--- src/rtl/f_to_bcd_display_if.sv ---
// Handshake and display bundle between the Fahrenheit producer and the BCD display block.
// The master drives the binary value and its valid strobe. The slave returns
// readiness, status, the held BCD digits and the multiplexed segment drive.
interface f_to_bcd_display_if #(
    parameter int unsigned W_IN = 7
) ();

    logic [W_IN-1:0] f;
    logic            in_valid;
    logic            in_ready;
    logic            busy;
    logic            out_valid;
    logic [3:0]      bcd_h;
    logic [3:0]      bcd_t;
    logic [3:0]      bcd_o;
    logic [2:0]      digit_sel;
    logic [6:0]      seg;

    modport master (
        output f,
        output in_valid,
        input  in_ready,
        input  busy,
        input  out_valid,
        input  bcd_h,
        input  bcd_t,
        input  bcd_o,
        input  digit_sel,
        input  seg
    );

    modport slave (
        input  f,
        input  in_valid,
        output in_ready,
        output busy,
        output out_valid,
        output bcd_h,
        output bcd_t,
        output bcd_o,
        output digit_sel,
        output seg
    );

endinterface

--- src/rtl/f_to_bcd_display.sv ---
// Binary-to-BCD converter with a 3-digit multiplexed seven-segment driver.
// A W_IN-bit unsigned value is accepted on a valid/ready handshake. It is converted
// with a sequential shift-add-3 (double-dabble) loop, one bit per cycle. The last
// result is held and scanned onto a time-multiplexed 3-digit display.
module f_to_bcd_display #(
    parameter int unsigned W_IN     = 7,
    parameter int unsigned SCAN_DIV = 4
) (
    input logic                    clk,
    input logic                    rst,
    f_to_bcd_display_if.slave      bus
);

    localparam int unsigned     CntW     = (SCAN_DIV > 1) ? $clog2(SCAN_DIV) : 1;
    localparam logic [CntW-1:0] CntMax   = CntW'(SCAN_DIV - 1);
    localparam logic [3:0]      LastIter = 4'(W_IN - 1);

    typedef enum logic [1:0] {
        StIdle,
        StShift,
        StDone
    } state_e;

    state_e              r_state;
    state_e              w_state_next;

    logic [W_IN-1:0]     r_bin_sr;
    logic [11:0]         r_bcd_sr;
    logic [3:0]          r_iter;

    logic [3:0]          r_bcd_h;
    logic [3:0]          r_bcd_t;
    logic [3:0]          r_bcd_o;

    logic [CntW-1:0]     r_scan_cnt;
    logic [2:0]          r_digit_sel;

    logic                w_in_ready;
    logic                w_busy;
    logic                w_out_valid;
    logic                w_accept;
    logic                w_last_shift;

    logic [11:0]         w_bcd_adj;
    logic [W_IN+11:0]    w_shift;
    logic [11:0]         w_shift_bcd;

    logic [3:0]          w_digit;
    logic                w_blank;
    logic [6:0]          w_seg;

    // Seven-segment pattern for one decimal digit; non-decimal codes stay dark.
    function automatic logic [6:0] seg_of(input logic [3:0] d);
        logic [6:0] s;
        case (d)
            4'd0:    s = 7'h3F;
            4'd1:    s = 7'h06;
            4'd2:    s = 7'h5B;
            4'd3:    s = 7'h4F;
            4'd4:    s = 7'h66;
            4'd5:    s = 7'h6D;
            4'd6:    s = 7'h7D;
            4'd7:    s = 7'h07;
            4'd8:    s = 7'h7F;
            4'd9:    s = 7'h6F;
            default: s = 7'h00;
        endcase
        return s;
    endfunction

    // State register.
    always_ff @(posedge clk) begin
        if (rst) begin
            r_state <= StIdle;
        end else begin
            r_state <= w_state_next;
        end
    end

    // Next-state logic: one shift cycle per input bit, then a single DONE cycle.
    always_comb begin
        w_state_next = r_state;
        case (r_state)
            StIdle: begin
                if (bus.in_valid) begin
                    w_state_next = StShift;
                end
            end
            StShift: begin
                if (r_iter == LastIter) begin
                    w_state_next = StDone;
                end
            end
            StDone: begin
                w_state_next = StIdle;
            end
            default: begin
                w_state_next = StIdle;
            end
        endcase
    end

    // FSM outputs, all decoded from the current state.
    always_comb begin
        w_in_ready   = (r_state == StIdle);
        w_busy       = (r_state != StIdle);
        w_out_valid  = (r_state == StDone);
        w_accept     = w_in_ready && bus.in_valid;
        w_last_shift = (r_state == StShift) && (r_iter == LastIter);
    end

    // One double-dabble step: correct each BCD nibble, then shift the whole chain left.
    always_comb begin
        w_bcd_adj = r_bcd_sr;
        for (int i = 0; i < 3; i++) begin
            if (r_bcd_sr[4*i +: 4] >= 4'd5) begin
                w_bcd_adj[4*i +: 4] = r_bcd_sr[4*i +: 4] + 4'd3;
            end
        end
        w_shift     = {w_bcd_adj, r_bin_sr} << 1;
        w_shift_bcd = w_shift[W_IN +: 12];
    end

    // Conversion shift registers and iteration counter.
    always_ff @(posedge clk) begin
        if (rst) begin
            r_bin_sr <= '0;
            r_bcd_sr <= '0;
            r_iter   <= '0;
        end else if (w_accept) begin
            r_bin_sr <= bus.f;
            r_bcd_sr <= '0;
            r_iter   <= '0;
        end else if (r_state == StShift) begin
            r_bin_sr <= w_shift[W_IN-1:0];
            r_bcd_sr <= w_shift_bcd;
            r_iter   <= r_iter + 4'd1;
        end
    end

    // Held result: captured on the final shift so the digits are already valid
    // during the out_valid cycle, and untouched while a conversion is running.
    always_ff @(posedge clk) begin
        if (rst) begin
            r_bcd_h <= '0;
            r_bcd_t <= '0;
            r_bcd_o <= '0;
        end else if (w_last_shift) begin
            r_bcd_h <= w_shift_bcd[11:8];
            r_bcd_t <= w_shift_bcd[7:4];
            r_bcd_o <= w_shift_bcd[3:0];
        end
    end

    // Free-running scan divider; each wrap rotates the one-hot digit select.
    always_ff @(posedge clk) begin
        if (rst) begin
            r_scan_cnt  <= '0;
            r_digit_sel <= 3'b001;
        end else if (r_scan_cnt == CntMax) begin
            r_scan_cnt  <= '0;
            r_digit_sel <= {r_digit_sel[1:0], r_digit_sel[2]};
        end else begin
            r_scan_cnt  <= r_scan_cnt + 1'b1;
        end
    end

    // Segment drive for the selected digit, with leading-zero blanking.
    always_comb begin
        w_digit = r_bcd_o;
        w_blank = 1'b0;
        unique case (r_digit_sel)
            3'b001: begin
                w_digit = r_bcd_o;
            end
            3'b010: begin
                w_digit = r_bcd_t;
                w_blank = (r_bcd_h == 4'd0) && (r_bcd_t == 4'd0);
            end
            3'b100: begin
                w_digit = r_bcd_h;
                w_blank = (r_bcd_h == 4'd0);
            end
            default: begin
                w_digit = r_bcd_o;
            end
        endcase
        w_seg = w_blank ? 7'h00 : seg_of(w_digit);
    end

    assign bus.in_ready  = w_in_ready;
    assign bus.busy      = w_busy;
    assign bus.out_valid = w_out_valid;
    assign bus.bcd_h     = r_bcd_h;
    assign bus.bcd_t     = r_bcd_t;
    assign bus.bcd_o     = r_bcd_o;
    assign bus.digit_sel = r_digit_sel;
    assign bus.seg       = w_seg;

endmodule
--- src/flat_wrapper.sv ---
// flat-port wrapper written by rule: the top's interface ports become plain ports
module f_to_bcd_display_flat 
#(
    parameter int unsigned W_IN     = 7,
    parameter int unsigned SCAN_DIV = 4
)
  (clk, rst, bus_f, bus_in_valid, bus_in_ready, bus_busy, bus_out_valid, bus_bcd_h, bus_bcd_t, bus_bcd_o, bus_digit_sel, bus_seg);
  f_to_bcd_display_if #(.W_IN(W_IN)) bus_i ();
  input logic clk;
  input logic rst;
  input wire logic [$bits(bus_i.f)-1:0] bus_f;
  input wire logic [$bits(bus_i.in_valid)-1:0] bus_in_valid;
  output wire logic [$bits(bus_i.in_ready)-1:0] bus_in_ready;
  output wire logic [$bits(bus_i.busy)-1:0] bus_busy;
  output wire logic [$bits(bus_i.out_valid)-1:0] bus_out_valid;
  output wire logic [$bits(bus_i.bcd_h)-1:0] bus_bcd_h;
  output wire logic [$bits(bus_i.bcd_t)-1:0] bus_bcd_t;
  output wire logic [$bits(bus_i.bcd_o)-1:0] bus_bcd_o;
  output wire logic [$bits(bus_i.digit_sel)-1:0] bus_digit_sel;
  output wire logic [$bits(bus_i.seg)-1:0] bus_seg;
  assign bus_i.f = bus_f;
  assign bus_i.in_valid = bus_in_valid;
  assign bus_in_ready = bus_i.in_ready;
  assign bus_busy = bus_i.busy;
  assign bus_out_valid = bus_i.out_valid;
  assign bus_bcd_h = bus_i.bcd_h;
  assign bus_bcd_t = bus_i.bcd_t;
  assign bus_bcd_o = bus_i.bcd_o;
  assign bus_digit_sel = bus_i.digit_sel;
  assign bus_seg = bus_i.seg;
  f_to_bcd_display #(.W_IN(W_IN), .SCAN_DIV(SCAN_DIV)) u_core (.clk(clk), .rst(rst), .bus(bus_i));
endmodule
--- config.mk ---
export PLATFORM = ihp-sg13g2
export DESIGN_NAME = f_to_bcd_display_flat
export DESIGN_NICKNAME = d
export VERILOG_FILES = /design/src/rtl/f_to_bcd_display_if.sv /design/src/rtl/f_to_bcd_display.sv /design/src/flat_wrapper.sv
export SDC_FILE = /design/constraint.sdc
export NUM_CORES = 1
export LEC_CHECK = 0
export BUFFER_PORTS_ARGS = -buffer_cell sg13g2_buf_4
export CAP_MARGIN = 5
export CORE_ASPECT_RATIO = 0.7
export CORE_MARGIN = 25
export CORE_UTILIZATION = 60
export DETAILED_ROUTE_END_ITERATION = 8
export PLACE_DENSITY = 0.85
export SLEW_MARGIN = 20
export SYNTH_ARGS = -nofsm -noshare
export SYNTH_HDL_FRONTEND = slang
export SYNTH_SLANG_ARGS = --single-unit
--- constraint.sdc ---
create_clock -name clk -period 1.68 [get_ports clk]
set_input_delay 0.084 -clock clk [delete_from_list [all_inputs] [get_ports clk]]
set_output_delay 0.084 -clock clk [all_outputs]
set_load 0.03 [all_outputs]
== Word-level counts from Yosys, hierarchy flattened ==
Memories as Yosys holds them, arrays and structs flattened.
Index checks and enable logic that the tools add are counted.

* Register bits after elaboration: 42
* ROM bits: 112
* Input bits: 10
* Output and inout bits: 25
* Logic and storage cells: 48
* Memories: 1

{| class="wikitable"
|+ Memories
! memory !! words !! bits a word !! read ports !! clocked after memory_dff !! write ports !! line !! text
|-
| (name not given) || 16 || 7 || 1 || 0 || 0 || f_to_bcd_display.sv:55 || <nowiki>case (d)</nowiki>
|}

* $add $sub $neg: 5
* Magnitude comparators: 3
* Equal/unequal tests: 8
* Multiplexer cells: 11
* Reductions and logical operators: 11

{| class="wikitable"
|+ Operators by type and width
! kind !! number
|-
| two-way mux 7 bit || 3
|-
| >= comparator 4 x 3 -> 1 bit, second input constant || 3
|-
| adder 4 x 2 -> 4 bit, second input constant || 2
|-
| logical NOT 4 bit || 2
|-
| two-way mux 4 bit || 2
|-
| case mux 4 bit (2 select lines) || 1
|-
| adder 4 x 1 -> 4 bit, second input constant || 1
|-
| == test 2 bit, second input constant || 2
|-
| == test 4 x 3 -> 1 bit, second input constant || 1
|-
| two-way mux 2 bit || 2
|-
| != test 2 bit, second input constant || 2
|-
| case mux 2 bit (2 select lines) || 1
|-
| nonzero test 2 bit || 2
|-
| OR reduction 2 bit || 2
|-
| adder 3 x 2 -> 3 bit, second input constant || 1
|-
| == test 3 x 2 -> 1 bit, second input constant || 1
|-
| == test 3 bit, second input constant || 1
|-
| logical AND 1 bit || 3
|-
| two-way mux 3 bit || 1
|-
| adder 2 x 1 -> 2 bit, second input constant || 1
|-
| == test 2 x 1 -> 1 bit, second input constant || 1
|-
| logical NOT 2 bit || 1
|-
| case mux 1 bit (2 select lines) || 1
|-
| AND reduction 2 bit || 1
|}

== Longest topological paths before layout ==
Gate-level depths: netlist (run 1).

* Depth after elaboration: 4
* Depth in mapped cells: 6
* Depth with buffers taken out: 5

== Worst setup path after synthesis (run 1) ==
No wires, ideal clock.

* Path kind: register -> output
* Start point: reg u_core.r_digit_sel[2], in the netlist u_core.bus.digit_sel[2]
* End point: out bus_seg[5]
* Arrival: 1.322 ns
* Required time: 1.596 ns
* Path slack: 0.274 ns
* Cell stages (with the launch flop): 6
* Buffers on the path: 0
* Path through: dfrbpq_1 -> xnor2_1 -> o21ai_1 -> nand4_1 -> a21o_1 -> a221oi_1

* Cells in the longest elaborated chain, start to end: 4
* Elaborated cells on any way between the ends: 6
* Classes of those cells: eq/ne (2); mux (3); memory (1)

{| class="wikitable"
|+ Ends and longest elaborated chain
! item !! line !! text
|-
| start: declaration || f_to_bcd_display.sv:36 || <nowiki>logic [2:0] r_digit_sel;</nowiki>
|-
| start signal: assignment || f_to_bcd_display.sv:162 || <nowiki>r_digit_sel <= {r_digit_sel[1:0], r_digit_sel[2]};</nowiki>
|-
| == test 3 bit or == test 3 x 2 -> 1 bit (tied branches) || f_to_bcd_display.sv:172 || <nowiki>unique case (r_digit_sel)</nowiki>
|-
| case mux 4 bit (2 select lines) || f_to_bcd_display.sv:172 ||
|-
| memory (16 x 7 bit) || -- ||
|-
| two-way mux 7 bit * || f_to_bcd_display.sv:188 || <nowiki>w_seg = w_blank ? 7'h00 : seg_of(w_digit);</nowiki>
|-
| end: declaration || flat_wrapper.sv:20 || <nowiki>output wire logic [$bits(bus_i.seg)-1:0] bus_seg;</nowiki>
|}

Mark *: on every way between the ends. The rest lies on a longest branch, timed or not.

== Final worst setup path (run 1) ==
* Start point: reg u_core.r_digit_sel[1], in the netlist u_core.bus.digit_sel[1]
* End point: out bus_seg[5]

Same word-level chain as after synthesis.

==> results by group, run 1 <==
Detailed routing
  • Initial DRC count: 191
  • Metal4 Routed Length: 221 µm
  • First-pass iteration count of the detailed router: 4
  • Via/cell ratio: 5.682
  • Routed vias: 2,199
  • Final WL: 7827 µm
  • Metal2 wire length: 4274 µm
  • Metal3 routed WL: 3331 µm
  • Avg WL per Cell: 20.22 µm
  • Residual DRC: 0
  • Post-DRT Antenna Nets: 0

Clock tree
  • CTS Root Buffer Type: buf_4
  • Clk buf depth: 2
  • Worst skew pair latency: 0.22 ns
  • CTS tree: built
  • Clock slew at reported path FFs: 0.04 ns
  • H-tree levels: 3
  • Num CTS Buffers: 9
  • Cts-stage hold buffer count: 0
  • Clock Sinks: 42

STA
  • Fin crit share: 92.11%
  • Setup tns final: 0 ns
  • Pins over their fanout limit: 0
  • # setup viols final: 0
  • Final Slew Violations: 0
  • RSZ-0062 raised after global routing: no
  • Rel. slew slack: 86.35%
  • Worst clock skew: 0.004913 ns
  • Worst-Margin Slew: 0.3423 ns
  • Final hold viol count: 0
  • Max frequency: 646.2 MHz
  • Post-route minimum period: 1.547 ns

Status
  • Status: completed

Floorplanning
  • Starting Density: 62.65%
  • Tap Count: 0
  • DIE WIDTH: 150.9 µm
  • Die Y: 120.6 µm
  • FP Rows: 18
  • I/O Pins: 35
  • Die area: 0.01820 mm²
  • Core area: 0.006826 mm²

Logic synthesis
  • Post-synth top flop: dfrbpq_1
  • Top-area cell type share of the netlist area: 48.12%
  • Synthesized area: 0.004277 mm²
  • Synth cell types: 26
  • Sequential fraction of the synthesis area: 48.12%
  • Synth top area cells: dfrbpq_1 (48%), nor2_1 (7.6%), nand2_1 (6.6%)
  • Seq cells post-synth: 42
  • Yosys warnings: 1
  • Mean Syn Cell Area: 14.80 µm²
  • Cells after synthesis: 289
  • Synth area leader: dfrbpq_1

Power
  • Sw Share: 16.52%
  • P_int: 1.648 mW
  • Power share of the sequential group: 71.2%
  • Lkg Pwr: 124.0 nW
  • PwrDens: 372.5 mW/mm²
  • Comb pwr share: 7.1%
  • Peak supply drop: 3.799 mV
  • Clk pwr share: 21.8%
  • Total net switching power: 0.3262 mW

Critical path
  • Worst-path cell chain: buf_2, buf_1, nand3b_1, a21o_2, nand4_1, a21o_1, a221oi_1, buf_4
  • Critical path's slowest cell: dfrbpq_2
  • Critical-path maximum fanout: 8
  • Worst Setup Start Kind: flop
  • Critical path class: flop to output pin
  • Required @ worst endpoint: 1.60 ns
  • CP arrival: 1.46 ns
  • Worst path top cell family by delay: compound AO/OA/AOI/OAI gates
  • Reg2reg setup slack: 0.42 ns
  • Worst stage delay on the critical path: 0.22 ns
  • Crit path buffers/inverters: 3
  • CP endpoint kind: output pin

Placed design
  • Post-DP HPWL: 5976 µm
  • Placed cell area: 0.005069 mm²
  • Port bufs: 34
  • RePlAce Congestion: 0.4768

Finish
  • Antenna Cells: 0
  • Post-Layout Inst Area: 0.005300 mm²
  • Fin nets: 393
  • Most common cell after layout, fill and taps aside: nor2_1
  • Layout cell share with drive strength beyond 1: 13.18%
  • Most frequent cells in the layout: nor2_1 (45), buf_4 (43), tiehi (42)
  • Layout area overhead: 23.93%

Run
  • Max Cap Violations: 0

GRT
  • First-pass GRT wire length: 12,610 µm
  • Pin count of the biggest net entering global routing: 9
  • GRT Residual Overflow: 0
  • GRT Overall Usage: 5.998%
  • Vias in the first global route: 2,203
  • Initial antenna violation count: 0

Hold path
  • Worst min path class: input pin to flop
==> registers in the layout, summed over array words and instances (netlist names) <==
name and flops:
u_core.r_iter 4, u_core.bus.bcd_t 4, u_core.r_scan_cnt 2, u_core.bus.bcd_h 4
u_core.r_state 2, u_core.bus.bcd_o 4, u_core.r_bin_sr 7, u_core.bus.digit_sel 3
u_core.r_bcd_sr 12
==> Yosys cell counts (all sizes together) (5+ instances only) <==
| master | count |
|---|---|
| nand3b | 8 |
| nor2 | 45 |
| nand2b | 7 |
| buf | 17 |
| o21ai | 24 |
| a21o | 8 |
| and2 | 5 |
| a21oi | 24 |
| nand2 | 39 |
| a22oi | 13 |
| nor2b | 5 |
| or2 | 5 |
| nand3 | 8 |
| nor3 | 17 |
| dfrbpq | 42 |
==> cells by family after synthesis <==
| kind of cell | count (synthesis) | synth area share, % |
|---|---|---|
| flip-flops | 42 | 48.12 |
| AND/OR/NAND/NOR | 145 | 28.30 |
| XOR/XNOR | 8 | 2.716 |
| multiplexers | 1 | 0.4243 |
| AO/OA/AOI/OAI | 72 | 16.88 |
| other | 1 | 0.1697 |
| buffers and inverters | 20 | 3.395 |
==> stage by stage <==
step | util, % | worst slack (ns) | hold WS [ns] | power (mW) | std cells
finish | 77.64 | 0.1326 | 0.01480 | 1.974 | 387
global route | 77.64 | 0.03850 | 0.007732 | 2.043 | 387
CTS | 76.69 | 0.02821 | 0.01194 | 1.983 | 380
detailed placement | 74.27 | 0.2361 | 0.2464 | 1.557 | 365
global placement | 74.27 | 0.2980 | 0.2425 | 1.553 | 365
floorplan | - | 0.2742 | 0.1898 | 1.512 | 330
==> what timing repair did <==
action / in CTS / in global routing
setup endpoints to repair: 1 / 6
pin swaps: 0 / 4
gates resized for setup: 1 / 5
endpoints found under the hold margin: 0 / 0
setup buffers: 0 / 7
==> cell type report <==
type | count | area (µm²)
Clock buffer | 9 | 130.6
Inverter | 3 | 16.33
Clock inverter | 6 | 32.66
Tie cell | 42 | 304.8
Timing Repair Buffer | 59 | 682.2
Multi-Input combinational cell | 226 | 2072
Fill cell | 306 | 1526
Sequential cell | 42 | 2061
==> power by group through the flow <==
stage | sequential [mW] | clock (mW) | combinational [mW]
3_3_place_gp | 1.42 | 0 | 0.133
6_report | 1.40 | 0.430 | 0.139
3_5_place_dp | 1.42 | 0 | 0.136
4_1_cts | 1.40 | 0.443 | 0.137
2_1_floorplan | 1.42 | 0 | 0.0952
5_1_grt | 1.41 | 0.480 | 0.156
==> routing by layer <==
layer	GRT usage, %	part of all wire, %
Metal2	15.26	55
Metal3	9.400	43
Metal4	0	2.8
Metal5	0	0
==> worst paths after layout <==
check / start / to / cells past startpoint
setup / recovery: u_core.bus.digit_sel[1]$_SDFFE_PP0P_ / bus_seg[5] / 8
hold / removal: rst / u_core.bus.digit_sel[1]$_SDFFE_PP0P_ / 2
setup reg to reg: u_core.r_state[0]$_SDFFE_PP0P_ / u_core.r_bcd_sr[5]$_SDFFE_PP0P_ / 7
hold reg to reg: u_core.r_bin_sr[4]$_SDFFE_PP0P_ / u_core.r_bin_sr[4]$_SDFFE_PP0P_ / 2
No activity file was read; power rests on OpenSTA's default activity.
==> inputs of run 2 (changes only) <==
--- a/config.mk
+++ b/config.mk
@@ -9,9 +9,10 @@
 export CAP_MARGIN = 5
 export CORE_ASPECT_RATIO = 0.7
 export CORE_MARGIN = 25
-export CORE_UTILIZATION = 60
+export CORE_UTILIZATION = 45
+export CTS_CLUSTER_DIAMETER = 40
 export DETAILED_ROUTE_END_ITERATION = 8
-export PLACE_DENSITY = 0.85
+export PLACE_DENSITY = 0.66
 export SLEW_MARGIN = 20
 export SYNTH_ARGS = -nofsm -noshare
 export SYNTH_HDL_FRONTEND = slang
==> run 2 against run 1 <==
  * Final cell count unchanged
  * Largest power group unchanged
  * Setup slack worse by 0.052 ns
  * Register-to-register slack improved by 0.03 ns
  * Critical endpoint unchanged
==> results by group, run 2 (same netlist as run 1, synthesis figures left out) <==
STA
  • Worst clock skew: 0.006521 ns
  • Worst setup margin: 0.08050 ns
  • Post-route minimum period: 1.599 ns
  • # setup viols final: 0
  • Max frequency: 625.2 MHz
  • Worst-Margin Slew: 0.2955 ns
  • Pins over their fanout limit: 0
  • Final Slew Violations: 0
  • Final hold viol count: 0
  • Hold Slack: 0.02549 ns
  • Fin crit share: 95.21%
  • Setup tns final: 0 ns
  • Rel. slew slack: 88.21%

Critical path
  • Critical-path maximum fanout: 6
  • Worst path top cell family by delay: compound AO/OA/AOI/OAI gates
  • CP endpoint kind: output pin
  • Crit path buffers/inverters: 1
  • Worst-path cell chain: xnor2_1, o21ai_1, nand4_1, a21o_1, a221oi_1, buf_4
  • Critical path class: flop to output pin
  • CP arrival: 1.52 ns
  • Worst Setup Start Kind: flop
  • Critical path's slowest cell: o21ai_1
  • Required @ worst endpoint: 1.60 ns
  • Worst stage delay on the critical path: 0.29 ns

Finish
  • Layout area overhead: 24.01%
  • FILL cells: 516
  • Max FFs per register: 12
  • Most frequent cells in the layout: nor2_1 (45), buf_4 (43), tiehi (42)
  • Antenna Cells: 0
  • Largest regs: u_core.r_bcd_sr x12, u_core.r_bin_sr x7
  • Layout cell share with drive strength beyond 1: 12.92%
  • Post-Layout Inst Area: 0.005303 mm²
  • Fin cells: 387
  • Fin nets: 393
  • Post-layout util: 57.76%
  • Top reg by flops: u_core.r_bcd_sr
  • Most common cell after layout, fill and taps aside: nor2_1

Detailed routing
  • Via/cell ratio: 5.687
  • First-pass iteration count of the detailed router: 4
  • Post-DRT Antenna Nets: 0
  • Routed vias: 2,201
  • Residual DRC: 0
  • Initial DRC count: 112
  • Avg WL per Cell: 21.34 µm
  • Final WL: 8257 µm

GRT
  • Initial antenna violation count: 0
  • First-pass GRT wire length: 13,330 µm
  • GRT Residual Overflow: 0
  • Pin count of the biggest net entering global routing: 9
  • Vias in the first global route: 2,203
  • GRT Overall Usage: 5.081%

Clock tree
  • H-tree levels: 3
  • CTS tree: built
  • Worst skew pair latency: 0.23 ns
  • Clock Sinks: 42
  • CTS Root Buffer Type: buf_4
  • Cts-stage hold buffer count: 0
  • Clock slew at reported path FFs: 0.04 ns
  • Clk buf depth: 2
  • Num CTS Buffers: 9

Floorplanning
  • Die Y: 131.6 µm
  • DIE WIDTH: 166.5 µm
  • I/O Pins: 35
  • Core area: 0.009183 mm²
  • Tap Count: 0
  • FP Rows: 21
  • Die area: 0.02191 mm²
  • Starting Density: 46.57%

Placed design
  • Placed Cells: 367
  • Port bufs: 34
  • Post-DP HPWL: 6345 µm
  • DP Worst Slack: 0.2687 ns
  • RePlAce Congestion: 0.4800
  • Placed cell area: 0.005084 mm²

Power
  • Power share of the sequential group: 70.7%
  • Clk pwr share: 22.2%
  • Lkg Pwr: 265.5 nW
  • Peak supply drop: 5.068 mV
  • Total power draw: 1.988 mW
  • P_int: 1.648 mW
  • Sw Share: 17.08%
  • Total net switching power: 0.3395 mW
  • Comb pwr share: 7.1%
  • PwrDens: 374.8 mW/mm²

Status
  • Status: completed

Run
  • Max Cap Violations: 0

Hold path
  • Worst min path class: input pin to flop
run 2: cell types whose count changed in the layout (fill, tap and decap cells not counted):
cell    previous run  this run
nor3_1            17        16
and2_1             5         4
buf_2              4         2
buf_1             21        23
nor3_2             0         1
a21o_2             1         0
a21o_1             7         8
and2_2             0         1
run 2: final timing paths:
| path | startpoint | end | slack (ns) | cells past startpoint |
|---|---|---|---|---|
| min reg2reg | u_core.r_bin_sr[3]$_SDFFE_PP0P_ | u_core.r_bin_sr[3]$_SDFFE_PP0P_ | 0.30 | 2 |
| max reg2reg | u_core.r_state[1]$_SDFFE_PP0P_ | u_core.bus.bcd_t[1]$_SDFFE_PP0P_ | 0.45 | 7 |
| max | u_core.bus.digit_sel[2]$_SDFFE_PP0P_ | bus_seg[5] | 0.08 | 6 |
| min | rst | u_core.bus.bcd_t[0]$_SDFFE_PP0P_ | 0.03 | 2 |
run 2: power groups by stage:
| stage | Sequential, mW | Clock [mW] | Combinational [mW] |
|---|---|---|---|
| global placement | 1.42 | 0 | 0.137 |
| finish | 1.41 | 0.441 | 0.142 |
| global route | 1.41 | 0.498 | 0.161 |
| detailed placement | 1.42 | 0 | 0.139 |
| floorplan | 1.42 | 0 | 0.0952 |
| CTS | 1.40 | 0.456 | 0.140 |
run 2: area by class of cell:
| cell class | count | area, µm² | share of cell area (%) |
|---|---|---|---|
| clock buffers | 9 | 130.6 | 2.463 |
| clock inverters | 6 | 32.66 | 0.6158 |
| inverters | 3 | 16.33 | 0.3079 |
| multi-input cells | 226 | 2079 | 39.21 |
| flip-flops and latches | 42 | 2061 | 38.86 |
| tie cells | 42 | 304.8 | 5.748 |
| repair buffers | 59 | 678.6 | 12.80 |
run 2: repair_timing:
action | 4_1_cts | 5_1_grt
resized for setup | 0 | 6
endpoints found under the setup margin | 0 | 6
setup buffers | 0 | 5
run 2: per-layer routing:
layer   vias up  global-route usage [%]  routed length [µm]
Metal5        -                       0                   0
Metal4        0                       0                 146
Metal3       44                   8.090                3604
Metal2      976                   12.78                4506
Metal1     1181                       -                   -
